File: config.mk
export PLATFORM = ihp-sg13g2
export DESIGN_NAME = alu_writeback
export DESIGN_NICKNAME = d
export VERILOG_FILES = /design/src/rtl/alu_writeback.sv
export SDC_FILE = /design/constraint.sdc
export NUM_CORES = 1
export LEC_CHECK = 0
export BUFFER_PORTS_ARGS = -buffer_cell sg13g2_buf_2
export CORE_MARGIN = 24
export CORE_UTILIZATION = 50
export CTS_CLUSTER_DIAMETER = 50
export CTS_CLUSTER_SIZE = 8
export DETAILED_ROUTE_END_ITERATION = 10
export PLACE_DENSITY = 0.84
export SLEW_MARGIN = 30
export SYNTH_ARGS = -nofsm -noshare
export SYNTH_HDL_FRONTEND = slang
export SYNTH_SLANG_ARGS = --single-unit
export TNS_END_PERCENT = 5
File: constraint.sdc
create_clock -name clk -period 1.3 [get_ports clk]
set_input_delay 0.195 -clock clk [delete_from_list [all_inputs] [get_ports clk]]
set_output_delay 0.195 -clock clk [all_outputs]
set_load 0.005 [all_outputs]
File: src/rtl/alu_writeback.sv
// rtl/alu_writeback.sv - ALU result writeback: accumulator, flags and output result FIFO
module alu_writeback #(
    parameter int WIDTH = 8,
    parameter int DEPTH = 2
) (
    input  logic             clk,
    input  logic             rst,
    input  logic             in_valid,
    output logic             in_ready,
    input  logic [WIDTH-1:0] in_q,
    input  logic             in_cout,
    input  logic             wr_acc,
    input  logic             wr_carry,
    input  logic             wr_out,
    output logic [WIDTH-1:0] acc,
    output logic             carry,
    output logic             zero,
    output logic             out_valid,
    input  logic             out_ready,
    output logic [WIDTH-1:0] out_q,
    output logic             out_cout
);
    localparam int PW = (DEPTH > 1) ? $clog2(DEPTH) : 1;
    localparam int CW = $clog2(DEPTH + 1);

    logic [WIDTH-1:0] r_mem_q [DEPTH];
    logic             r_mem_c [DEPTH];
    logic [PW-1:0]    r_wptr;
    logic [PW-1:0]    r_rptr;
    logic [CW-1:0]    r_count;
    logic [WIDTH-1:0] r_acc;
    logic             r_carry;
    logic             r_zero;
    // Last popped head, shown while empty so out_q/out_cout stay stable.
    logic [WIDTH-1:0] r_hold_q;
    logic             r_hold_c;

    logic w_accept;
    logic w_push;
    logic w_pop;
    logic w_out_valid;

    assign in_ready    = (r_count != CW'(DEPTH));
    assign w_out_valid = (r_count != CW'(0));
    assign w_accept    = in_valid & in_ready;
    assign w_push      = w_accept & wr_out;
    assign w_pop       = w_out_valid & out_ready;

    assign acc       = r_acc;
    assign carry     = r_carry;
    assign zero      = r_zero;
    assign out_valid = w_out_valid;
    assign out_q     = w_out_valid ? r_mem_q[r_rptr] : r_hold_q;
    assign out_cout  = w_out_valid ? r_mem_c[r_rptr] : r_hold_c;

    always_ff @(posedge clk) begin
        if (rst) begin
            r_acc    <= '0;
            r_carry  <= 1'b0;
            r_zero   <= 1'b1;
            r_wptr   <= '0;
            r_rptr   <= '0;
            r_count  <= '0;
            r_hold_q <= '0;
            r_hold_c <= 1'b0;
        end else begin
            if (w_accept && wr_acc) begin
                r_acc  <= in_q;
                r_zero <= (in_q == '0);
            end
            if (w_accept && wr_carry) begin
                r_carry <= in_cout;
            end
            if (w_push) begin
                r_wptr <= r_wptr + PW'(1);
            end
            if (w_pop) begin
                r_rptr   <= r_rptr + PW'(1);
                r_hold_q <= r_mem_q[r_rptr];
                r_hold_c <= r_mem_c[r_rptr];
            end
            r_count <= r_count + CW'(w_push) - CW'(w_pop);
        end
    end

    // Storage needs no reset: it is never observed until written.
    always_ff @(posedge clk) begin
        if (!rst && w_push) begin
            r_mem_q[r_wptr] <= in_q;
            r_mem_c[r_wptr] <= in_cout;
        end
    end
endmodule

Yosys cells after proc, flatten, opt, wreduce, memory -nomap -nowiden:

Memories as Yosys holds them, arrays and structs flattened. A register that Yosys moved wholly into a read port is not among the register bits.
Index checks and enable logic that the tools add are counted.

* bits in registers: 23
* bits in latches: 0
* RAM bits: 18
* memory bits (read-only): 0
* output and inout port bits: 21
* memories kept: 2

Memories
* r_mem_q: depth 2, bits a word 8, read ports 1, clocked after memory_dff 1, write ports 1, RTL line 26 `logic [WIDTH-1:0] r_mem_q [DEPTH];`
* r_mem_c: depth 2, bits a word 1, read ports 1, clocked after memory_dff 1, write ports 1, RTL line 27 `logic r_mem_c [DEPTH];`

* $add $sub $neg: 4
* multipliers: 0
* divide/modulo/power cells: 0
* magnitude comparators: 0
* equality and inequality tests: 1
* shift-type cells: 0
* muxes and demuxes: 8
* bitwise gates (word level): 3
* reduce and logical (&&, ||, !) cells: 6

Operators with widths (count)
* $logic_not 8->1: 1
* $mux 8: 1
* $mux 1: 7
* $and 1x1->1: 3
* $logic_and 1x1->1: 3
* $add 1x1->1 const B: 2
* $add 2x1->2: 1
* $ne 2x2->1 const B: 1
* $reduce_bool 2->1: 1
* $sub 2x1->2: 1
* $logic_not 1->1: 1

Depth between registers and ports, before layout:

Gate-level depths: netlist (run 1).

* word-level depth: 6
* depth in mapped cells: 5
* depth with buffers taken out: 4

Worst setup path before layout (run 1):

No wires, ideal clock.

* path kind: register to output
* start point: register r_count[0]
* end point: output port out_cout
* arrival time: 0.692 ns
* slack: 0.413 ns
* stages on the path, launching flop included: 4
* path buffers: 1
* path through: dfrbpq_1 nor2_1 buf_1 mux2_1

* longest elaborated chain between the ends: 2

RTL lines
* start: declaration: RTL line 30 `logic [CW-1:0] r_count;`
* start signal: assignment: RTL line 82 `r_count <= r_count + CW'(w_push) - CW'(w_pop);`
* $reduce_bool 2->1: RTL line 44 `assign w_out_valid = (r_count != CW'(0));`
* $mux 1: RTL line 54 `assign out_cout = w_out_valid ? r_mem_c[r_rptr] : r_hold_c;`
* end: declaration: RTL line 21 `output logic out_cout`

Every way passes these cells.

Worst setup path after layout (run 1):

* start point: register r_count[0]
* end point: output port out_q[3]

* longest elaborated chain between the ends: 2

RTL lines
* $reduce_bool 2->1: RTL line 44
* $mux 8: RTL line 53 `assign out_q = w_out_valid ? r_mem_q[r_rptr] : r_hold_q;`
* end: declaration: RTL line 20 `output logic [WIDTH-1:0] out_q,`

Every way passes these cells.

==> metrics.md, run 1 <==
| Metric | Value |
|---|---|
| Status | finished clean |
| Register area share after synthesis | 55.9% |
| Max-fanout violation count | 0 |
| IO buf count | 36 |
| HP Class | in -> reg |
| Pleak | 184 nW |
| Die area | 17900 µm² |
| CTS Buf Count | 9 |
| Slew headroom | 84.5% |
| CTS tree | built |
| Vias in the first global route | 1596 |
| Synth top area cells | dfrbpq_1, mux2_1, nor2b_1 |
| WS Path Type | reg -> out |
| Final Setup Violations | 0 |
| Vias | 1492 |
| Worst hold path startpoint | in_q[6] |
| VDD IR max | 4.67 mV |
| Final hold viol count | 0 |
| CTS H-tree depth | 3 |
| Worst r2r src | r_count[0] |
| Post-synthesis simple-gate area fraction | 14.8% |
| Maximum number of pins on one net before global-route repair | 9 |
| Core box area | 7110 µm² |
| CP arrival | 1.01 ns |
| Hold WS | 0.164 ns |
| DIE WIDTH | 134 µm |
| Clk root buf | buf_4 |
| DRC Markers | 0 |
| Mapped Cells | 183 |
| Synth area leader | dfrbpq_1 |
| Achievable Freq | 831 MHz |
| Synthesized area per cell | 20.1 µm² |
| Min cycle time layout | 1.20 ns |
| Vias per cell | 5.31 |
| DR pass1 iterations | 4 |
| Util after Layout | 63.3% |
| HPWL after DPL | 5200 µm |
| WP data required | 1.11 ns |
| Tap cells | 0 |
| Flop2flop setup slack | 0.21 ns |
| Max stage delay on crit path | 0.23 ns |
| Initial DRC Count | 106 |
| Post-CTS setup buffer count | 0 |
| CTS max path bufs | 2 |
| CP Capture Type | primary output |
| Post-Syn Area | 3680 µm² |
| WL final | 6500 µm |
| GRT Residual Overflow | 0 |
| CTS hold repair buffers | 0 |
| Complex-gate fraction of the synthesized area | 6.21% |
| CP max stage cell | dfrbpq_1 |
| Post-layout nets | 293 |
| Final GP Congestion | 0.501 |
| Main synth FF type | dfrbpq_1 |
| Largest family of logic cells by synthesized area | multiplexers |
| Dpl cells | 266 |
| Synthesized flop and latch total | 42 |
| CP Launch Point | r_count[0] |
| Synth top area share | 55.9% |
| Crit share post-route | 92.6% |
| IO Count | 37 |
| N_diodes | 0 |
| Post-DRT Antenna Nets | 0 |
| Startpoint types | flop |
| Synth warn | 1 |
| PwrDens | 648 nW/µm² |
| Tot GR Track Use | 5.35% |
| Initial antenna violation count | 0 |
| Worst-path cell chain | nor2_1 > buf_4 > mux2_1 > buf_2 |
| Layout Skew | 0.00552 ns |
| CP max FO | 8 |
| Die H | 134 µm |
| Worst-path clk slew | 0.05 ns |
| Max-Cap Viols | 0 |
| Layout Cells excl Fill | 281 |
| Share of post-route cells with drive strength above 1 | 18.9% |
| Design area | 4500 µm² |
| Slew at the pin closest to its max-slew limit | 0.388 ns |
| Synth-to-layout area growth | 22.3% |
| Starting density of the core | 51.8% |
| Placed Area | 4330 µm² |
| Post-synthesis cell type count | 26 |
| Xor and xnor fraction of the mapped netlist area | 0.394% |
| Wirelength per Cell | 23.1 µm |
| # clock sinks | 42 |
| Worst-skew pair later-pin latency | 0.23 ns |
| Std-Cell Rows | 22 |
| Fin. max-slew vios | 0 |
| Mux contribution to synthesized area | 18.2% |
| Global-route wire length before repair | 10300 µm |
[cells in the mapped netlist, types with 2 or more instances]
cell / instances
buf_1: 6
buf_2: 4
o21ai_1: 12
nor3_1: 9
nor2_1: 12
a21oi_1: 12
nor2b_1: 14
nor4_1: 2
buf_4: 2
dfrbpq_1: 42
inv_1: 3
nand4_1: 3
mux2_1: 37
and2_1: 2
nand2_1: 2
nand3_1: 11
[report_power, final]
part	total, mW	internal (mW)	switching (mW)
registers	2.02	1.96	0.0608
clock network	0.556	0.268	0.288
logic	0.340	0.199	0.141
total	2.91	2.42	0.490
[cells in the final DEF, fill, tap and decap left out, drive strengths merged]
cell type / netlist / layout
and4: 1 / 1
nand4: 3 / 3
tiehi: 1 / 42
and3: 1 / 1
nand3b: 1 / 1
mux2: 37 / 37
o21ai: 12 / 12
nor3: 9 / 9
a21oi: 12 / 12
inv: 4 / 10
xor2: 1 / 1
a22oi: 1 / 1
nand2: 2 / 2
nor4: 2 / 2
and2: 2 / 2
nor2b: 15 / 15
nor2: 12 / 12
dfrbpq: 42 / 42
or2: 1 / 1
nand3: 11 / 11
buf: 13 / 64
[per-layer routing]
layer	vias up	track usage [%]	wire length, µm
Metal3	28	8.42	2750
Metal1	828	-	-
Metal5	-	0	0
Metal4	0	0	113
Metal2	636	13.6	3630
[layout make-up]
class | count | area, µm²
clock inverters | 6 | 32.7
flip-flops and latches | 42 | 2060
fillers | 374 | 2610
repair buffers | 55 | 490
clock buffers | 9 | 131
inverters | 4 | 23.6
tie cells | 42 | 305
multi-input cells | 123 | 1460
[what timing repair did]
item / 4_1_cts / 5_1_grt
endpoints found under the setup margin: 7 / 9
hold endpoints to repair: 0 / 0
resized for setup: 1 / 2
[final timing paths]
kind / end / depth (start not counted)
setup / recovery: out_q[3] / 4
setup reg to reg: r_hold_q[6] / 4
hold reg to reg: r_hold_q[3] / 2
hold / removal: acc[6] / 3
[registers in the layout, summed over array words and instances (netlist names), named ones only]
signal    cells
r_wptr        1
r_hold_c      1
r_count       2
carry         1
r_rptr        1
zero          1
r_mem_c       2
r_mem_q      16
acc           8
r_hold_q      8
[logic make-up (layout without fill, tap and decap cells)]
family          after synthesis  count (layout)
simple gates                 60              60
flops                        42              42
mux                          37              37
compound gates               25              25
buf+inv                      17              74
other cells                   1              42
xor+xnor                      1               1
[stage by stage]
step / worst slack, ns / total power [mW] / TNS [ns]
2_1_floorplan: 0.413 / 2.26 / 0
3_3_place_gp: 0.265 / 2.36 / 0
4_1_cts: 0.0477 / 2.94 / 0
3_5_place_dp: 0.226 / 2.38 / 0
5_1_grt: -0.0128 / 3.04 / -0.0586
6_report: 0.0964 / 2.91 / 0
[critical path, delay by kind of cell, from the launching register on]
family                 cells  cell delay [ns]
AND/OR/NAND/NOR            1             0.13
buffers and inverters      2             0.24
multiplexers               1             0.17
flip-flops                 1             0.23
(Power assumes the default switching activity.)
==> run 2, diff against run 1 <==
--- a/config.mk
+++ b/config.mk
@@ -5,6 +5,7 @@
 export SDC_FILE = /design/constraint.sdc
 export NUM_CORES = 1
 export LEC_CHECK = 0
+export ABC_AREA = 1
 export BUFFER_PORTS_ARGS = -buffer_cell sg13g2_buf_2
 export CORE_MARGIN = 24
 export CORE_UTILIZATION = 50
==> run 2 against run 1 <==
Largest cell class unchanged. Maximum frequency increased by 3.3%. Critical endpoint is now out_q[1]. Clock-buffer cell count unchanged. Combinational power increased by 89%. Clock power increased by 2%. Sequential cell count unchanged. Worst setup slack improved by 0.039 ns. Sequential share of layout area increased by 1.1 points. Synthesized cell count increased by 23%. Critical path depth increased by 2. Cell count increased by 14%.
==> metrics.md, run 2 <==
| Metric | Value |
|---|---|
| Slew at the pin closest to its max-slew limit | 0.187 ns |
| Net Switching | 0.761 mW |
| Vias per cell | 5.13 |
| Final Setup Violations | 0 |
| Starting density of the core | 51.9% |
| # clock sinks | 42 |
| Post-synthesis cell type count | 26 |
| Initial antenna violation count | 0 |
| Largest delay contributor family on the critical path | buffers and inverters |
| Crit share post-route | 89.6% |
| PwrDens | 773 nW/µm² |
| Die H | 134 µm |
| Final hold viol count | 0 |
| Worst-skew pair later-pin latency | 0.23 ns |
| Share of post-route cells with drive strength above 1 | 18.4% |
| Logic pwr share | 18.9% |
| CP Capture Type | primary output |
| Std-Cell Rows | 22 |
| Register area share after synthesis | 55.8% |
| Core box area | 7110 µm² |
| Filler cells | 402 |
| Register Area | 2060 µm² |
| CP arrival | 0.97 ns |
| WL final | 6460 µm |
| CP max FO | 7 |
| Wirelength per Cell | 20.1 µm |
| Max stage delay on crit path | 0.23 ns |
| Initial DRC Count | 72 |
| Worst-path clk slew | 0.05 ns |
| Die area | 17900 µm² |
| Startpoint types | flop |
| Vias | 1647 |
| Synth area leader | dfrbpq_1 |
| Pleak | 185 nW |
| Synthesized flop and latch total | 42 |
| Synth top area cells | dfrbpq_1, o21ai_1, a21oi_1 |
| Sw Ratio | 22.4% |
| HP Class | in -> reg |
| WP data required | 1.11 ns |
| N_diodes | 0 |
| DRC Markers | 0 |
| Synth warn | 1 |
| Max-Cap Viols | 0 |
| IO Count | 37 |
| CTS tree | built |
| Vias in the first global route | 1676 |
| CP max stage cell | dfrbpq_1 |
| DR pass1 iterations | 4 |
| Max-fanout violation count | 0 |
| Maximum number of pins on one net before global-route repair | 9 |
| Post-Syn Area | 3690 µm² |
| WP buf/inv | 3 |
| WS Path Type | reg -> out |
| Setup TNS Final | 0 ns |
| RSZ-0062 raised after global routing | false |
| Status | finished clean |
| Global-route wire length before repair | 10100 µm |
| Achievable Freq | 859 MHz |
| Final GP Congestion | 0.504 |
| CTS H-tree depth | 3 |
| Area occupied by multi-input gates | 1320 µm² |
| Post-layout nets | 333 |
| Clock share of power | 16.7% |
| Layout Skew | 0.00420 ns |
| Reg power frac | 64.4% |
| Synth top area share | 55.8% |
| Commonest cells after routing, fill and taps aside | tiehi, dfrbpq_1, buf_2, o21ai_1, a21oi_1 |
| Fin. max-slew vios | 0 |
| Int Power | 2.64 mW |
| Tap cells | 0 |
| Tot GR Track Use | 5.29% |
| DIE WIDTH | 134 µm |
| HPWL after DPL | 5220 µm |
| CTS Buf Count | 9 |
| Layout Cells excl Fill | 321 |
| Max FFs per register | 16 |
| Post-DRT Antenna Nets | 0 |
| Clk root buf | buf_4 |
| VDD IR max | 6.05 mV |
| Synthesized area per cell | 16.3 µm² |
| Dpl cells | 306 |
| Mapped Cells | 226 |
| Post-CTS setup buffer count | 0 |
| Main synth FF type | dfrbpq_1 |
| Top-count cell post-synth | dfrbpq_1 |
| Synth top cells by count | dfrbpq_1, o21ai_1, a21oi_1 |
| GRT Residual Overflow | 0 |
| IO buf count | 36 |
| Biggest register | r_mem_q |
| Min cycle time layout | 1.16 ns |
| Synth-to-layout area growth | 19.1% |
| Slew headroom | 92.5% |
| Worst-path cell chain | inv_4 > nand2_2 > buf_1 > nor2_1 > a21oi_1 > buf_2 |
| Commonest non-fill, non-tap cell in the layout | tiehi |
| CTS max path bufs | 2 |
==> run 2: what timing repair did <==
action,4_1_cts,5_1_grt
hold buffers,0,0
endpoints found under the hold margin,0,0
gates resized for setup,0,3
setup endpoints to repair,0,6
==> run 2: through the flow <==
step	worst slack (ns)	utilization (%)	instance area, µm²	hold WS [ns]	power, mW
floorplan	0.433	-	3990	0.254	2.61
global placement	0.260	59.5	4230	0.277	2.81
detailed placement	0.239	59.5	4230	0.281	2.85
CTS	0.0478	61.8	4390	0.130	3.41
global route	0.0246	61.9	4400	0.129	3.57
finish	0.135	61.9	4400	0.138	3.40
==> run 2: power by group through the flow <==
stage | combinational, mW | sequential [mW] | clock [mW]
after floorplan | 0.438 | 2.17 | 0
after global placement | 0.606 | 2.20 | 0
after detailed placement | 0.639 | 2.21 | 0
after CTS | 0.642 | 2.19 | 0.584
after global routing | 0.728 | 2.21 | 0.636
final | 0.642 | 2.19 | 0.568
==> run 2: logic make-up after synthesis <==
| family | Yosys count | share of synthesized area, % |
|---|---|---|
| simple gates | 85 | 18.9 |
| compound gates | 67 | 16.5 |
| flops | 42 | 55.8 |
| buf+inv | 30 | 8.31 |
| other cells | 1 | 0.197 |
| xor+xnor | 1 | 0.393 |
==> run 2: cell type report <==
cell class | count | area share [%]
clock buffers | 9 | 2.97
clock inverters | 6 | 0.743
multi-input cells | 153 | 30.0
tie cells | 42 | 6.93
inverters | 17 | 2.35
repair buffers | 52 | 10.2
flip-flops and latches | 42 | 46.8
==> run 2: worst paths after layout <==
| check | start | end | slack (ns) | cells past startpoint |
|---|---|---|---|---|
| min | rst | r_hold_c | 0.14 | 2 |
| min reg2reg | acc[2] | acc[2] | 0.29 | 2 |
| max reg2reg | r_count[1] | r_count[1] | 0.22 | 10 |
| max | r_count[1] | out_q[1] | 0.14 | 6 |
==> run 2: layer usage <==
| layer | vias up | track usage [%] | wire length (µm) |
|---|---|---|---|
| Metal1 | 916 | - | - |
| Metal2 | 711 | 13.1 | 3420 |
| Metal3 | 20 | 8.56 | 2940 |
| Metal4 | 0 | 0 | 105 |
| Metal5 | - | 0 | 0 |
